==> config.mk <==
export PLATFORM = ihp-sg13g2
export DESIGN_NAME = messbauer_saw_tooth_decoder_flat
export DESIGN_NICKNAME = d
export VERILOG_FILES = /design/src/rtl/messbauer_saw_tooth_decoder_if.sv /design/src/rtl/messbauer_saw_tooth_decoder.sv /design/src/flat_wrapper.sv
export SDC_FILE = /design/constraint.sdc
export NUM_CORES = 1
export LEC_CHECK = 0
export BUFFER_PORTS_ARGS = -buffer_cell sg13g2_buf_2
export CAP_MARGIN = 40
export CORE_MARGIN = 22
export CORE_UTILIZATION = 35
export CTS_CLUSTER_DIAMETER = 120
export DETAILED_ROUTE_END_ITERATION = 10
export SYNTH_ARGS = -nofsm -noshare
export SYNTH_HDL_FRONTEND = slang
export SYNTH_SLANG_ARGS = --single-unit
==> constraint.sdc <==
create_clock -name clk -period 2.2 [get_ports clk]
set_input_delay 0.11 -clock clk [delete_from_list [all_inputs] [get_ports clk]]
set_output_delay 0.11 -clock clk [all_outputs]
set_load 0.005 [all_outputs]
==> src/rtl/messbauer_saw_tooth_decoder_if.sv <==
// Sawtooth code bus between the velocity DAC tap and the decoder.
// The decoder returns its sweep markers, channel number and fault flags on the same bus.
interface messbauer_saw_tooth_decoder_if #(
   parameter int unsigned DATA_WIDTH = 12
);
   logic [DATA_WIDTH-1:0] in_value;
   logic                  clear_error;
   logic                  start;
   logic                  channel_strobe;
   logic [DATA_WIDTH-1:0] channel;
   logic                  dir;
   logic                  locked;
   logic                  cycle_done;
   logic [15:0]           period;
   logic [1:0]            error_flags;

   modport master (
      output in_value, clear_error,
      input  start, channel_strobe, channel, dir, locked, cycle_done, period, error_flags
   );

   modport slave (
      input  in_value, clear_error,
      output start, channel_strobe, channel, dir, locked, cycle_done, period, error_flags
   );
endinterface

==> src/rtl/messbauer_saw_tooth_decoder.sv <==
// Locks onto the Mössbauer direct/reverse velocity sweep from the sampled DAC code.
// Regenerates the sweep and channel markers, measures channel duration and flags stream faults.
module messbauer_saw_tooth_decoder #(
   parameter int unsigned DATA_WIDTH            = 12,
   parameter int unsigned DIRECT_SLOPE_DURATION = 512,
   parameter int unsigned CHANNEL_TIMEOUT       = 65535
) (
   input logic                          clk,
   input logic                          areset_n,
   messbauer_saw_tooth_decoder_if.slave bus
);
   localparam int unsigned TIMER_W = 16;
   localparam logic [DATA_WIDTH-1:0] CODE_ONE = DATA_WIDTH'(1);
   localparam logic [DATA_WIDTH-1:0] CODE_END = DATA_WIDTH'(DIRECT_SLOPE_DURATION);
   localparam logic [TIMER_W-1:0]    TIMEOUT  = TIMER_W'(CHANNEL_TIMEOUT);

   typedef enum logic [1:0] {
      ST_SYNC    = 2'd0,
      ST_DIRECT  = 2'd1,
      ST_REVERSE = 2'd2
   } state_t;

   state_t                state_q, state_d;
   logic [DATA_WIDTH-1:0] in_q, in_prev;
   logic [TIMER_W-1:0]    timer_q;
   logic                  start_q, start_d;
   logic                  strobe_q, strobe_d;
   logic                  done_q, done_d;
   logic [DATA_WIDTH-1:0] channel_q, channel_d;
   logic [TIMER_W-1:0]    period_q, period_d;
   logic [1:0]            err_q, err_d;
   logic                  seq_fault, tmo_fault;

   logic change, plus_one, first_step, decrease, timed_out;

   assign change     = (in_q != in_prev);
   assign plus_one   = (in_q == DATA_WIDTH'(in_prev + CODE_ONE));
   assign first_step = (in_prev == '0) && (in_q == CODE_ONE);
   assign decrease   = (in_q < in_prev);
   assign timed_out  = !change && (timer_q == TIMEOUT);

   // State register
   always_ff @(posedge clk or negedge areset_n) begin
      if (!areset_n) state_q <= ST_SYNC;
      else           state_q <= state_d;
   end

   // Next-state and registered-output decode
   always_comb begin
      state_d   = state_q;
      start_d   = 1'b0;
      strobe_d  = 1'b0;
      done_d    = 1'b0;
      channel_d = channel_q;
      period_d  = period_q;
      seq_fault = 1'b0;
      tmo_fault = 1'b0;
      case (state_q)
         ST_SYNC: begin
            if (first_step) begin
               start_d   = 1'b1;
               strobe_d  = 1'b1;
               channel_d = CODE_ONE;
               state_d   = ST_DIRECT;
            end
         end
         ST_DIRECT: begin
            if (change) begin
               if (plus_one) begin
                  strobe_d  = 1'b1;
                  channel_d = in_q;
                  // the 0->1 step has no preceding channel to measure
                  if (in_prev != '0) period_d = TIMER_W'(timer_q + TIMER_W'(1));
                  if (in_q == CODE_END) begin
                     done_d  = 1'b1;
                     state_d = ST_REVERSE;
                  end
               end else begin
                  seq_fault = 1'b1;
                  state_d   = ST_SYNC;
               end
            end else if (timed_out) begin
               tmo_fault = 1'b1;
               state_d   = ST_SYNC;
            end
         end
         ST_REVERSE: begin
            if (change) begin
               if (first_step) begin
                  start_d   = 1'b1;
                  strobe_d  = 1'b1;
                  channel_d = CODE_ONE;
                  state_d   = ST_DIRECT;
               end else if (!decrease) begin
                  seq_fault = 1'b1;
                  state_d   = ST_SYNC;
               end
            end else if (timed_out) begin
               tmo_fault = 1'b1;
               state_d   = ST_SYNC;
            end
         end
         default: state_d = ST_SYNC;
      endcase
      // a new fault outranks a simultaneous clear
      err_d = (bus.clear_error ? 2'b00 : err_q) | {tmo_fault, seq_fault};
   end

   // Input pipe, channel timer and output registers
   always_ff @(posedge clk or negedge areset_n) begin
      if (!areset_n) begin
         in_q      <= '0;
         in_prev   <= '0;
         timer_q   <= '0;
         start_q   <= 1'b0;
         strobe_q  <= 1'b0;
         done_q    <= 1'b0;
         channel_q <= '0;
         period_q  <= '0;
         err_q     <= 2'b00;
      end else begin
         in_q      <= bus.in_value;
         in_prev   <= in_q;
         if (change)                timer_q <= '0;
         else if (timer_q != TIMEOUT) timer_q <= TIMER_W'(timer_q + TIMER_W'(1));
         start_q   <= start_d;
         strobe_q  <= strobe_d;
         done_q    <= done_d;
         channel_q <= channel_d;
         period_q  <= period_d;
         err_q     <= err_d;
      end
   end

   assign bus.start          = start_q;
   assign bus.channel_strobe = strobe_q;
   assign bus.cycle_done     = done_q;
   assign bus.channel        = channel_q;
   assign bus.period         = period_q;
   assign bus.error_flags    = err_q;
   assign bus.dir            = (state_q == ST_REVERSE);
   assign bus.locked         = (state_q == ST_DIRECT) || (state_q == ST_REVERSE);
endmodule
==> src/flat_wrapper.sv <==
// flat-port wrapper written by rule: the top's interface ports become plain ports
module messbauer_saw_tooth_decoder_flat 
#(
   parameter int unsigned DATA_WIDTH            = 12,
   parameter int unsigned DIRECT_SLOPE_DURATION = 512,
   parameter int unsigned CHANNEL_TIMEOUT       = 65535
)
  (clk, areset_n, bus_in_value, bus_clear_error, bus_start, bus_channel_strobe, bus_channel, bus_dir, bus_locked, bus_cycle_done, bus_period, bus_error_flags);
  messbauer_saw_tooth_decoder_if #(.DATA_WIDTH(DATA_WIDTH)) bus_i ();
  input logic clk;
  input logic areset_n;
  input wire logic [$bits(bus_i.in_value)-1:0] bus_in_value;
  input wire logic [$bits(bus_i.clear_error)-1:0] bus_clear_error;
  output wire logic [$bits(bus_i.start)-1:0] bus_start;
  output wire logic [$bits(bus_i.channel_strobe)-1:0] bus_channel_strobe;
  output wire logic [$bits(bus_i.channel)-1:0] bus_channel;
  output wire logic [$bits(bus_i.dir)-1:0] bus_dir;
  output wire logic [$bits(bus_i.locked)-1:0] bus_locked;
  output wire logic [$bits(bus_i.cycle_done)-1:0] bus_cycle_done;
  output wire logic [$bits(bus_i.period)-1:0] bus_period;
  output wire logic [$bits(bus_i.error_flags)-1:0] bus_error_flags;
  assign bus_i.in_value = bus_in_value;
  assign bus_i.clear_error = bus_clear_error;
  assign bus_start = bus_i.start;
  assign bus_channel_strobe = bus_i.channel_strobe;
  assign bus_channel = bus_i.channel;
  assign bus_dir = bus_i.dir;
  assign bus_locked = bus_i.locked;
  assign bus_cycle_done = bus_i.cycle_done;
  assign bus_period = bus_i.period;
  assign bus_error_flags = bus_i.error_flags;
  messbauer_saw_tooth_decoder #(.DATA_WIDTH(DATA_WIDTH), .DIRECT_SLOPE_DURATION(DIRECT_SLOPE_DURATION), .CHANNEL_TIMEOUT(CHANNEL_TIMEOUT)) u_core (.clk(clk), .areset_n(areset_n), .bus(bus_i));
endmodule
==> key figures, run 1 <==
STA
  – Clock Skews: 0.006924 ns
  – Max Freq: 0.4945 GHz
  – Slew headroom: 0.8450
  – Unrepaired setup endpoints after global routing: no
  – Worst slew pin tran: 0.3887 ns
  – Max-fanout violation count: 1
  – Final Critical Period: 2.022 ns
  – Setup Total Neg Slack: 0 ns
  – Final Hold Vio Count: 0
  – Final worst slack: 0.1779 ns
  – Setup-failing EPs final: 0
  – Final period util: 0.9191
  – Final slew viol count: 0

Synth
  – #FFs+latches synth: 75
  – Post-Syn Nets: 357
  – Mux cell area share after synthesis: 0.07420
  – Count of cell types in the netlist: 29
  – Post-synthesis xor/xnor area fraction: 0.07255
  – Post-Synthesis Cells: 342
  – Syn Std Cell Area: 6603 um2
  – Avg Cell Area, Syn: 19.31 um2
  – Largest family of logic cells by synthesized area: simple AND/OR/NAND/NOR gates
  – Simple-Gate Fraction of Synth Area: 0.1874
  – Sequential share of the synthesized area: 0.5565
  – Post-synthesis compound-gate area fraction: 0.07281
  – Warnings from Yosys: 1

Power
  – Cell Pwr Density: 373.6 nW/um2
  – Sw power: 0.4347 mW
  – Reg power frac: 0.648
  – P_leak: 726.8 nW
  – Internal: 2.457 mW
  – Comb power frac: 0.038
  – Power consumption: 2.892 mW
  – Switching share of total power: 0.1503
  – Clock power share: 0.314
  – Maximum vdd drop: 0.004783 V

Routing
  – Drt wl/cell: 26.18 um
  – Vias post-DR: 2727
  – Post-DRT Antenna Nets: 0
  – Remaining DRCs: 0
  – Vias/cell: 6.156
  – First-pass iteration count of the detailed router: 4
  – WL final: 11.60 mm
  – Detailed Route Iter0 Violations: 124

Floorplanning
  – Cell Rows: 36
  – Well Taps: 0
  – Width of the die: 181.4 um
  – Initial core utilization: 0.3547
  – Die ar.: 32890 um2
  – Chip Height: 181.4 um
  – Core ar.: 18620 um2
  – # IOs: 50

Clocking
  – Clock slew at reported path FFs: 0.03 ns
  – Worst skew pair latency: 0.33 ns
  – Max H-tree Level: 4
  – Clk buf depth: 2
  – CTS tree: done
  – Setup Fix Bufs, Post-CTS: 0
  – Clock buffer count from CTS: 17
  – CTS root buffer: buf_4
  – # clock sinks: 75

Critical path
  – Top delay family on crit path: simple AND/OR/NAND/NOR gates
  – Startpoint types: register
  – CP cell instances: nand4_1 > buf_1 > nor4_1 > or3_1 > o21ai_1 > or4_1 > nand2b_1 > buf_2 > mux2_1
  – Worst EP required: 2.42 ns
  – Crit-path max FO: 8
  – CP Capture Type: register
  – Crit path arrival time: 2.24 ns
  – Buf/Inv on CP: 2
  – Max incr delay on CP: 0.38 ns
  – Critical path class: reg2reg
  – Slowest-stage cell, CP: nand4_1

Global routing
  – Largest net degree at the start of global routing: 17
  – GRT overflow: 0
  – Vias in the first global route: 2974
  – First-pass GRT wire length: 18.78 mm
  – Initial antenna violation count: 0
  – GR Util All Layers: 0.04998

Outcome
  – Failing checks: fanout limit
  – Status: finished, violations left

Final layout
  – Most frequent cells in the layout: 75 x dfrbpq_1, 51 x buf_2, 27 x mux2_1, 25 x buf_1
  – Area growth syn-to-layout: 17.26%
  – Nets: 455
  – N_diodes: 0
  – Cell area after layout: 7742 um2
  – Fill count: 1117
  – Layout cell share with drive strength beyond 1: 0.1580
  – Most common cell after layout, fill and taps aside: dfrbpq_1
  – Layout Utilization: 0.4159

Placed design
  – GPL Wtd Cong: 0.5075
  – Port Buf Inserts: 49
  – Placed Area: 7111 um2
  – DP Worst Slack: 0.1822 ns
  – DP HPWL: 8.919 mm

Min path
  – Worst hold path type: in2async

Run
  – Max Cap Viol: 0
==> worst paths after layout <==
| kind | start | end | slack [ns] | depth (start not counted) |
|---|---|---|---|---|
| max | u_core.in_prev[1] | u_core.bus.period[4] | 0.18 | 9 |
| min | areset_n | u_core.timer_q[15] | 0.02 | 1 |
| max reg2reg | u_core.in_prev[1] | u_core.bus.period[4] | 0.18 | 9 |
| min reg2reg | u_core.in_q[10] | u_core.in_prev[10] | 0.23 | 0 |
| max in group asynchronous | areset_n | u_core.bus.channel[2] | 1.54 | 4 |
| min in group clk | u_core.in_q[10] | u_core.in_prev[10] | 0.23 | 0 |
==> cell usage after synthesis, drive strengths merged <==
cell / count / area, um2
nor3: 8 / 72.58
nor2b: 19 / 172.4
inv: 14 / 76.20
or4: 6 / 87.09
nor4: 9 / 97.98
a21oi: 22 / 199.6
o21ai: 17 / 154.2
xnor2: 19 / 275.8
buf: 12 / 165.1
or3: 3 / 38.10
xor2: 14 / 203.2
a21o: 4 / 50.80
mux2: 27 / 489.9
and2: 4 / 36.29
dfrbpq: 75 / 3674
nand3b: 3 / 38.10
a22oi: 3 / 32.55
a221oi: 3 / 43.55
nand4: 6 / 65.32
nor2: 22 / 159.7
nand2: 16 / 116.1
or2: 3 / 27.22
nand3: 9 / 81.65
nand2b: 19 / 172.4
and4: 5 / 72.58
==> flip-flops by register name, indices dropped and copies added, names as in the netlist <==
register,count
u_core.bus.channel,12
u_core.state_q,2
u_core.timer_q,16
u_core.bus.cycle_done,1
u_core.bus.channel_strobe,1
u_core.in_prev,12
u_core.bus.period,16
u_core.bus.error_flags,2
u_core.bus.start,1
u_core.in_q,12
==> cells by family (layout without fill, tap and decap cells) <==
group           Yosys count  in the layout
simple gates            132            132
flops                    75             75
compound gates           49             49
xor+xnor                 33             33
mux                      27             27
buf+inv                  26            127
==> power groups by stage <==
stage / logic [mW] / registers (mW) / clock network (mW)
2_1_floorplan: 0.0548 / 1.88 / 0
3_3_place_gp: 0.0949 / 1.89 / 0
3_5_place_dp: 0.0958 / 1.89 / 0
4_1_cts: 0.111 / 1.87 / 0.936
5_1_grt: 0.122 / 1.87 / 0.986
6_report: 0.110 / 1.87 / 0.909
==> worst register-to-register path: stages, from the launching register on <==
cell and delay (ns):
dfrbpq_1 0.24, nand4_1 0.38, buf_1 0.17, nor4_1 0.13, or3_1 0.12, o21ai_1 0.07, or4_1 0.22, nand2b_1 0.25
buf_2 0.18, mux2_1 0.15
==> per-layer routing <==
metal | GRT usage | vias up | routed length (um)
Metal1 | - | 1447 | -
Metal2 | 0.1133 | 1245 | 5605
Metal3 | 0.08903 | 30 | 5779
Metal4 | 0 | 5 | 169
Metal5 | 0 | - | 45
==> area by class of cell <==
type	instances	area (um2)	area share
clock buffer	17	391.9	0.05062
clock inverter	5	27.22	0.003515
inverter	14	76.20	0.009843
multi-input combinational	241	2687	0.3471
sequential	75	3674	0.4746
timing repair buffer	91	885.4	0.1144
==> per-stage QoR <==
step	instances	hold slack (ns)
6_report	443	0.02216
5_1_grt	443	0.01068
4_1_cts	443	0.01621
3_5_place_dp	408	0.2018
3_3_place_gp	408	0.2023
2_1_floorplan	342	0.1422
==> repair_timing <==
action                    CTS  global route
hold endpoints to repair   13             0
hold buffers               13             0
resized for setup           0             0
Power figures use the tool's default switching activity.
==> inputs of run 2 (changes only) <==
--- a/config.mk
+++ b/config.mk
@@ -5,12 +5,14 @@
 export SDC_FILE = /design/constraint.sdc
 export NUM_CORES = 1
 export LEC_CHECK = 0
+export ABC_AREA = 1
 export BUFFER_PORTS_ARGS = -buffer_cell sg13g2_buf_2
 export CAP_MARGIN = 40
 export CORE_MARGIN = 22
 export CORE_UTILIZATION = 35
 export CTS_CLUSTER_DIAMETER = 120
 export DETAILED_ROUTE_END_ITERATION = 10
+export HOLD_SLACK_MARGIN = 0.08
 export SYNTH_ARGS = -nofsm -noshare
 export SYNTH_HDL_FRONTEND = slang
 export SYNTH_SLANG_ARGS = --single-unit
==> run 2 against run 1 <==
  * Largest power group unchanged
  * Non-clock buffer count grew 2
  * The run still ends with fanout limit unresolved
  * Worst hold slack gained 0.21 ns
  * Critical path type unchanged
  * Sequential power grew 3%
  * Sequential share of layout area grew 2.2 points
  * Wire length shrank 6.6%
  * Synthesized cell count grew 6.7%
  * Critical endpoint is now u_core.bus.channel[4]
  * Setup slack gained 0.019 ns
==> key figures, run 2 <==
Outcome
  – Status: finished, violations left (unchanged)
  – Failing checks: fanout limit (unchanged)

Routing
  – Detailed Route Iter0 Violations: 80 (was 124)
  – Vias post-DR: 2685 (was 2727)
  – Drt wl/cell: 23.09 um (was 26.18 um)
  – WL final: 10.83 mm (was 11.60 mm)
  – Vias/cell: 5.725 (was 6.156)
  – Remaining DRCs: 0 (unchanged)
  – First-pass iteration count of the detailed router: 4 (unchanged)
  – Post-DRT Antenna Nets: 0 (unchanged)

Critical path
  – Worst EP required: 2.41 ns (was 2.42 ns)
  – Crit path depth: 13 (was 9)
  – Max incr delay on CP: 0.23 ns (was 0.38 ns)
  – Buf/Inv on CP: 3 (was 2)
  – Critical path class: reg2reg (unchanged)
  – FF-to-FF Start: u_core.in_prev[1] (unchanged)
  – Worst Setup SP: u_core.in_prev[1] (unchanged)
  – Startpoint types: register (unchanged)
  – RR Endpoint: u_core.bus.channel[4] (was u_core.bus.period[4])
  – Worst Setup EP: u_core.bus.channel[4] (was u_core.bus.period[4])
  – CP Capture Type: register (unchanged)
  – Crit path arrival time: 2.22 ns (was 2.24 ns)
  – Crit-path max FO: 8 (unchanged)
  – Cells on worst reg2reg path: 13 (was 9)
  – Top delay family on crit path: simple AND/OR/NAND/NOR gates (unchanged)
  – Slowest-stage cell, CP: dfrbpq_1 (was nand4_1)
  – CP cell instances: nand3_1 > nor2b_2 > nand4_1 > inv_1 > nand4_1 > nand2b_1 > nand2_1 > nor2_1 > nand2_1 > nand2b_1 > buf_1 > buf_1 > o21ai_1 (was nand4_1 > buf_1 > nor4_1 > or3_1 > o21ai_1 > or4_1 > nand2b_1 > buf_2 > mux2_1)
  – R2R setup slack: 0.20 ns (was 0.18 ns)

Clocking
  – Max H-tree Level: 4 (unchanged)
  – Clk buf depth: 2 (unchanged)
  – # clock sinks: 75 (unchanged)
  – CTS tree: done (unchanged)
  – CTS root buffer: buf_4 (unchanged)
  – Clock slew at reported path FFs: 0.03 ns (about the same)
  – Clock buffer count from CTS: 17 (unchanged)
  – Worst skew pair latency: 0.33 ns (about the same)

Placed design
  – DP HPWL: 8.459 mm (was 8.919 mm)
  – DP Worst Slack: 0.1397 ns (was 0.1822 ns)
  – Placed Area: 6742 um2 (was 7111 um2)
  – Port Buf Inserts: 49 (unchanged)
  – GPL Wtd Cong: 0.5102 (was 0.5075)
  – Placed Cells: 432 (was 408)

STA
  – Slew headroom: 0.8935 (was 0.8450)
  – Final Hold Vio Count: 0 (unchanged)
  – Final worst slack: 0.1970 ns (was 0.1779 ns)
  – Final period util: 0.9105 (was 0.9191)
  – Max Freq: 0.4992 GHz (was 0.4945 GHz)
  – Final Critical Period: 2.003 ns (was 2.022 ns)
  – Setup Total Neg Slack: 0 ns (unchanged)
  – Setup-failing EPs final: 0 (unchanged)
  – Final slew viol count: 0 (unchanged)
  – Worst-case hold slack: 0.2363 ns (was 0.02216 ns)
  – Clock Skews: 0.003818 ns (was 0.006924 ns)
  – Max-fanout violation count: 1 (unchanged)
  – Worst slew pin tran: 0.2670 ns (was 0.3887 ns)

Floorplanning
  – Die ar.: 31610 um2 (was 32890 um2)
  – Initial core utilization: 0.3549 (was 0.3547)
  – # IOs: 50 (unchanged)
  – Width of the die: 177.8 um (was 181.4 um)
  – Well Taps: 0 (unchanged)
  – Chip Height: 177.8 um (was 181.4 um)
  – Core ar.: 17650 um2 (was 18620 um2)
  – Cell Rows: 35 (was 36)

Run
  – Max Cap Viol: 0 (unchanged)

Synth
  – #FFs+latches synth: 75 (unchanged)
  – Top cell type's share of synthesized area: 0.5865 (was 0.5565)
  – Post-synthesis xor/xnor area fraction: 0.05097 (was 0.07255)
  – Main area contributors after synthesis: dfrbpq_1 59%, a21oi_1 5.4%, inv_1 4.3% (was dfrbpq_1 56%, mux2_1 7.4%, xnor2_1 4.2%)
  – Largest family of logic cells by synthesized area: simple AND/OR/NAND/NOR gates (unchanged)
  – Post-synthesis compound-gate area fraction: 0.1005 (was 0.07281)
  – Syn Std Cell Area: 6265 um2 (was 6603 um2)
  – Simple-Gate Fraction of Synth Area: 0.1903 (was 0.1874)
  – Warnings from Yosys: 1 (unchanged)
  – Most used DFF post-synth: dfrbpq_1 (unchanged)
  – Count of cell types in the netlist: 28 (was 29)
  – Mux cell area share after synthesis: 0 (was 0.07420)
  – Avg Cell Area, Syn: 17.16 um2 (was 19.31 um2)
  – Post-Syn Nets: 380 (was 357)
  – Cell taking the most area after synthesis: dfrbpq_1 (unchanged)
  – Most instantiated cells after synthesis: 75 x dfrbpq_1, 50 x inv_1, 37 x a21oi_1 (was 75 x dfrbpq_1, 27 x mux2_1, 22 x a21oi_1, 22 x nor2_1)
  – Sequential share of the synthesized area: 0.5865 (was 0.5565)
  – Post-Synthesis Cells: 365 (was 342)
  – Most common cell in the synthesized netlist: dfrbpq_1 (unchanged)

Final layout
  – Layout Utilization: 0.4192 (was 0.4159)
  – Most common cell after layout, fill and taps aside: dfrbpq_1 (unchanged)
  – N_diodes: 0 (unchanged)
  – Nets: 481 (was 455)
  – Area growth syn-to-layout: 18.13% (was 17.26%)
  – Cell area after layout: 7401 um2 (was 7742 um2)
  – Most frequent cells in the layout: 75 x dfrbpq_1, 55 x inv_1, 49 x buf_2, 37 x a21oi_1 (was 75 x dfrbpq_1, 51 x buf_2, 27 x mux2_1, 25 x buf_1)
  – Layout cell share with drive strength beyond 1: 0.1557 (was 0.1580)
  – Finished Layout Cells: 469 (was 443)

Global routing
  – First-pass GRT wire length: 17.42 mm (was 18.78 mm)
  – GRT overflow: 0 (unchanged)
  – Largest net degree at the start of global routing: 17 (unchanged)
  – Initial antenna violation count: 0 (unchanged)
  – GR Util All Layers: 0.04936 (was 0.04998)
  – Vias in the first global route: 2811 (was 2974)

Power
  – Maximum vdd drop: 0.005121 V (was 0.004783 V)
  – P_leak: 680.6 nW (was 726.8 nW)
  – Cell Pwr Density: 413.2 nW/um2 (was 373.6 nW/um2)
  – Power consumption: 3.058 mW (was 2.892 mW)

Min path
  – Worst hold path type: in2reg (was in2async)
run 2: worst min path at each step:
stage,cells after the start,from,endpoint,slack [ns]
2_1_floorplan,0,bus_in_value[0],u_core.in_q[0],0.14
3_5_place_dp,1,bus_in_value[6],u_core.in_q[6],0.20
5_1_grt,2,bus_in_value[4],u_core.in_q[4],0.20
3_3_place_gp,1,bus_in_value[7],u_core.in_q[7],0.20
4_1_cts,2,bus_in_value[7],u_core.in_q[7],0.21
6_report,2,bus_in_value[6],u_core.in_q[6],0.24
run 2: final cells by class:
class	instances	area, um2
clock buffers	17	391.9
clock inverters	5	27.22
fillers	1079	10250
inverters	50	272.2
multi-input cells	229	2145
flip-flops and latches	75	3674
repair buffers	93	890.9
run 2: power by group:
group / switching, mW / total [mW] / internal [mW]
combinational: 0.127 / 0.225 / 0.0982
sequential: 0.0305 / 1.93 / 1.90
clock: 0.351 / 0.906 / 0.554
total: 0.509 / 3.06 / 2.55
run 2: kinds of logic (layout without fill, tap and decap cells):
family                 count (synthesis)  count (layout)
flip-flops                            75              75
XOR/XNOR                              22              22
AO/OA/AOI/OAI                         68              68
AND/OR/NAND/NOR                      139             139
buffers and inverters                 61             165
run 2: worst reg2reg max path: cells and delay by family (launching register included):
kind            cells  stage delay (ns)
buf+inv             3             0.45
flops               1             0.23
simple gates        9             1.12
compound gates      1             0.08
run 2: layer usage:
metal | wire length, um | track usage | up-vias
Metal5 | 0 | 0 | -
Metal4 | 187 | 0.001016 | 0
Metal3 | 4688 | 0.07868 | 43
Metal2 | 5952 | 0.1231 | 1189
Metal1 | - | - | 1453
run 2: timing repair:
action	4_1_cts	5_1_grt
resized for setup	0	1
setup buffers	0	1
hold endpoints to repair	17	0
endpoints found under the setup margin	0	19
hold buffers	14	0
==> inputs of run 3 (changes only) <==
--- a/config.mk
+++ b/config.mk
@@ -7,9 +7,10 @@
 export LEC_CHECK = 0
 export ABC_AREA = 1
 export BUFFER_PORTS_ARGS = -buffer_cell sg13g2_buf_2
-export CAP_MARGIN = 40
+export CAP_MARGIN = 15
 export CORE_MARGIN = 22
 export CORE_UTILIZATION = 35
+export CTS_BUF_LIST = sg13g2_buf_2
 export CTS_CLUSTER_DIAMETER = 120
 export DETAILED_ROUTE_END_ITERATION = 10
 export HOLD_SLACK_MARGIN = 0.08
==> run 3 against run 2 <==
  * The run still ends with fanout limit unresolved
  * Via count down 0.52%
  * Die area unchanged
  * Setup slack better by 0.015 ns
  * Sequential share of layout area up 1.6 points
  * Clock skew up 0.0065 ns
  * Worst hold slack better by 0.0039 ns
  * Critical path type unchanged
  * Critical endpoint is now u_core.bus.channel[7]
==> key figures, run 3 (same netlist as run 2, synthesis figures left out) <==
Outcome
  – Status: finished, violations left (unchanged)
  – Failing checks: fanout limit (unchanged)

Floorplanning
  – # IOs: 50 (unchanged)
  – Well Taps: 0 (unchanged)
  – Die ar.: 31610 um2 (unchanged)
  – Chip Height: 177.8 um (unchanged)
  – Initial core utilization: 0.3549 (unchanged)
  – Width of the die: 177.8 um (unchanged)
  – Core ar.: 17650 um2 (unchanged)
  – Cell Rows: 35 (unchanged)

Routing
  – First-pass iteration count of the detailed router: 4 (unchanged)
  – Drt wl/cell: 23.21 um (was 23.09 um)
  – WL final: 10.89 mm (was 10.83 mm)
  – Remaining DRCs: 0 (unchanged)
  – Vias/cell: 5.695 (was 5.725)
  – Post-DRT Antenna Nets: 0 (unchanged)
  – Vias post-DR: 2671 (was 2685)
  – Detailed Route Iter0 Violations: 89 (was 80)

Power
  – Cell Pwr Density: 361.0 nW/um2 (was 413.2 nW/um2)
  – Sw power: 0.4476 mW (was 0.5085 mW)
  – Reg power frac: 0.740 (was 0.630)
  – Maximum vdd drop: 0.003065 V (was 0.005121 V)
  – Switching share of total power: 0.1730 (was 0.1663)
  – Clock power share: 0.173 (was 0.296)
  – P_leak: 687.0 nW (was 680.6 nW)
  – Internal: 2.138 mW (was 2.549 mW)
  – Power consumption: 2.586 mW (was 3.058 mW)
  – Comb power frac: 0.087 (was 0.074)

Global routing
  – GR Util All Layers: 0.04952 (was 0.04936)
  – First-pass GRT wire length: 17.44 mm (was 17.42 mm)
  – Initial antenna violation count: 0 (unchanged)
  – Largest net degree at the start of global routing: 17 (unchanged)
  – GRT overflow: 0 (unchanged)
  – Vias in the first global route: 2796 (was 2811)

Clocking
  – CTS tree: done (unchanged)
  – Clock buffer count from CTS: 17 (unchanged)
  – # clock sinks: 75 (unchanged)
  – Clk buf depth: 2 (unchanged)
  – Max H-tree Level: 4 (unchanged)
  – Clock slew at reported path FFs: 0.06 ns (was 0.03 ns)
  – Worst skew pair latency: 0.33 ns (about the same)
  – CTS root buffer: buf_2 (was buf_4)

STA
  – Max Freq: 0.5030 GHz (was 0.4992 GHz)
  – Clock Skews: 0.01035 ns (was 0.003818 ns)
  – Final Critical Period: 1.988 ns (was 2.003 ns)
  – Unrepaired setup endpoints after global routing: no
  – Final period util: 0.9037 (was 0.9105)
  – Final slew viol count: 0 (unchanged)
  – Max-fanout violation count: 1 (unchanged)
  – Worst-case hold slack: 0.2402 ns (was 0.2363 ns)
  – Setup-failing EPs final: 0 (unchanged)
  – Setup Total Neg Slack: 0 ns (unchanged)
  – Slew headroom: 0.8960 (was 0.8935)
  – Final Hold Vio Count: 0 (unchanged)
  – Worst slew pin tran: 0.2608 ns (was 0.2670 ns)

Final layout
  – Most common cell after layout, fill and taps aside: dfrbpq_1 (unchanged)
  – Footprint of the multi-input gates: 2145 um2 (unchanged)
  – Layout cell share with drive strength beyond 1: 0.1578 (was 0.1557)
  – Layout Utilization: 0.4059 (was 0.4192)
  – Cell area after layout: 7165 um2 (was 7401 um2)
  – Most frequent cells in the layout: 75 x dfrbpq_1, 67 x buf_2, 55 x inv_1, 37 x a21oi_1 (was 75 x dfrbpq_1, 55 x inv_1, 49 x buf_2, 37 x a21oi_1)
  – Area growth syn-to-layout: 14.36% (was 18.13%)
  – N_diodes: 0 (unchanged)
  – Reg area: 3674 um2 (unchanged)
  – Fill count: 1099 (was 1079)
  – Nets: 481 (unchanged)

Placed design
  – Placed Area: 6742 um2 (unchanged)
  – Port Buf Inserts: 49 (unchanged)
  – GPL Wtd Cong: 0.5102 (unchanged)
  – DP HPWL: 8.459 mm (unchanged)

Critical path
  – CP cell instances: nand3_1 > nor2b_2 > nand4_1 > inv_1 > nand4_1 > nand2b_1 > nand2_1 > nor2_1 > nand2_1 > nand2b_1 > buf_1 > buf_2 > o21ai_1 (was nand3_1 > nor2b_2 > nand4_1 > inv_1 > nand4_1 > nand2b_1 > nand2_1 > nor2_1 > nand2_1 > nand2b_1 > buf_1 > buf_1 > o21ai_1)
  – Slowest-stage cell, CP: dfrbpq_1 (unchanged)
  – Crit path arrival time: 2.19 ns (was 2.22 ns)
  – Buf/Inv on CP: 3 (unchanged)
  – Top delay family on crit path: simple AND/OR/NAND/NOR gates (unchanged)
  – Startpoint types: register (unchanged)
  – CP Capture Type: register (unchanged)
  – Worst EP required: 2.41 ns (about the same)
  – Max incr delay on CP: 0.25 ns (was 0.23 ns)
  – Crit-path max FO: 8 (unchanged)
  – Critical path class: reg2reg (unchanged)

Min path
  – Worst hold path type: in2reg (unchanged)

Run
  – Max Cap Viol: 0 (unchanged)
## run 3: changes by cell type in the layout (fill, tap and decap cells not counted)
cell   change
buf_4      -1
buf_8     -16
buf_2     +18
buf_1      -1
## run 3: worst paths after layout
path / from / to / slack, ns / depth (start not counted)
max: u_core.in_prev[1] / u_core.bus.channel[7] / 0.21 / 13
min: bus_in_value[6] / u_core.in_q[6] / 0.24 / 2
max reg2reg: u_core.in_prev[1] / u_core.bus.channel[7] / 0.21 / 13
min reg2reg: u_core.in_q[2] / u_core.in_prev[2] / 0.25 / 0
max in group asynchronous: areset_n / u_core.in_prev[8] / 1.13 / 5
min in group asynchronous: areset_n / u_core.in_prev[0] / 0.37 / 2
## run 3: metal layers
metal | wire [um] | global-route usage | vias to the layer above
Metal1 | - | - | 1451
Metal2 | 5954 | 0.1260 | 1181
Metal5 | 0 | 0 | -
Metal4 | 233 | 0.0001451 | 0
Metal3 | 4699 | 0.07768 | 39
## run 3: worst register-to-register path, delay by kind of cell (launching register included)
family	cells	stage delay, ns
AND/OR/NAND/NOR	9	1.13
AO/OA/AOI/OAI	1	0.07
buffers and inverters	3	0.43
flip-flops	1	0.25
## run 3: area by class of cell
type	instances	area share
Sequential cell	75	0.5128
Multi-Input combinational cell	229	0.2993
Timing Repair Buffer	93	0.1246
Inverter	50	0.03798
Clock buffer	17	0.02152
Clock inverter	5	0.003798
## run 3: power by group through the flow
| stage | clock [mW] | sequential (mW) | combinational (mW) |
|---|---|---|---|
| 3_5_place_dp | 0 | 1.94 | 0.212 |
| 3_3_place_gp | 0 | 1.94 | 0.208 |
| 4_1_cts | 0.472 | 1.91 | 0.228 |
| 5_1_grt | 0.517 | 1.91 | 0.257 |
| 2_1_floorplan | 0 | 1.94 | 0.122 |
| 6_report | 0.448 | 1.91 | 0.225 |
## run 3: through the flow
step | setup slack (ns) | instances
final | 0.2118 | 469
after global routing | 0.01281 | 469
after floorplan | 0.5757 | 365
after CTS | 0.1282 | 468
after global placement | 0.2663 | 432
after detailed placement | 0.1397 | 432
## run 3: timing repair
action | CTS | global route
hold buffers | 14 | 0
hold endpoints to repair | 17 | 0
setup buffers | 0 | 1
gates resized for setup | 0 | 2
setup endpoints to repair | 0 | 23
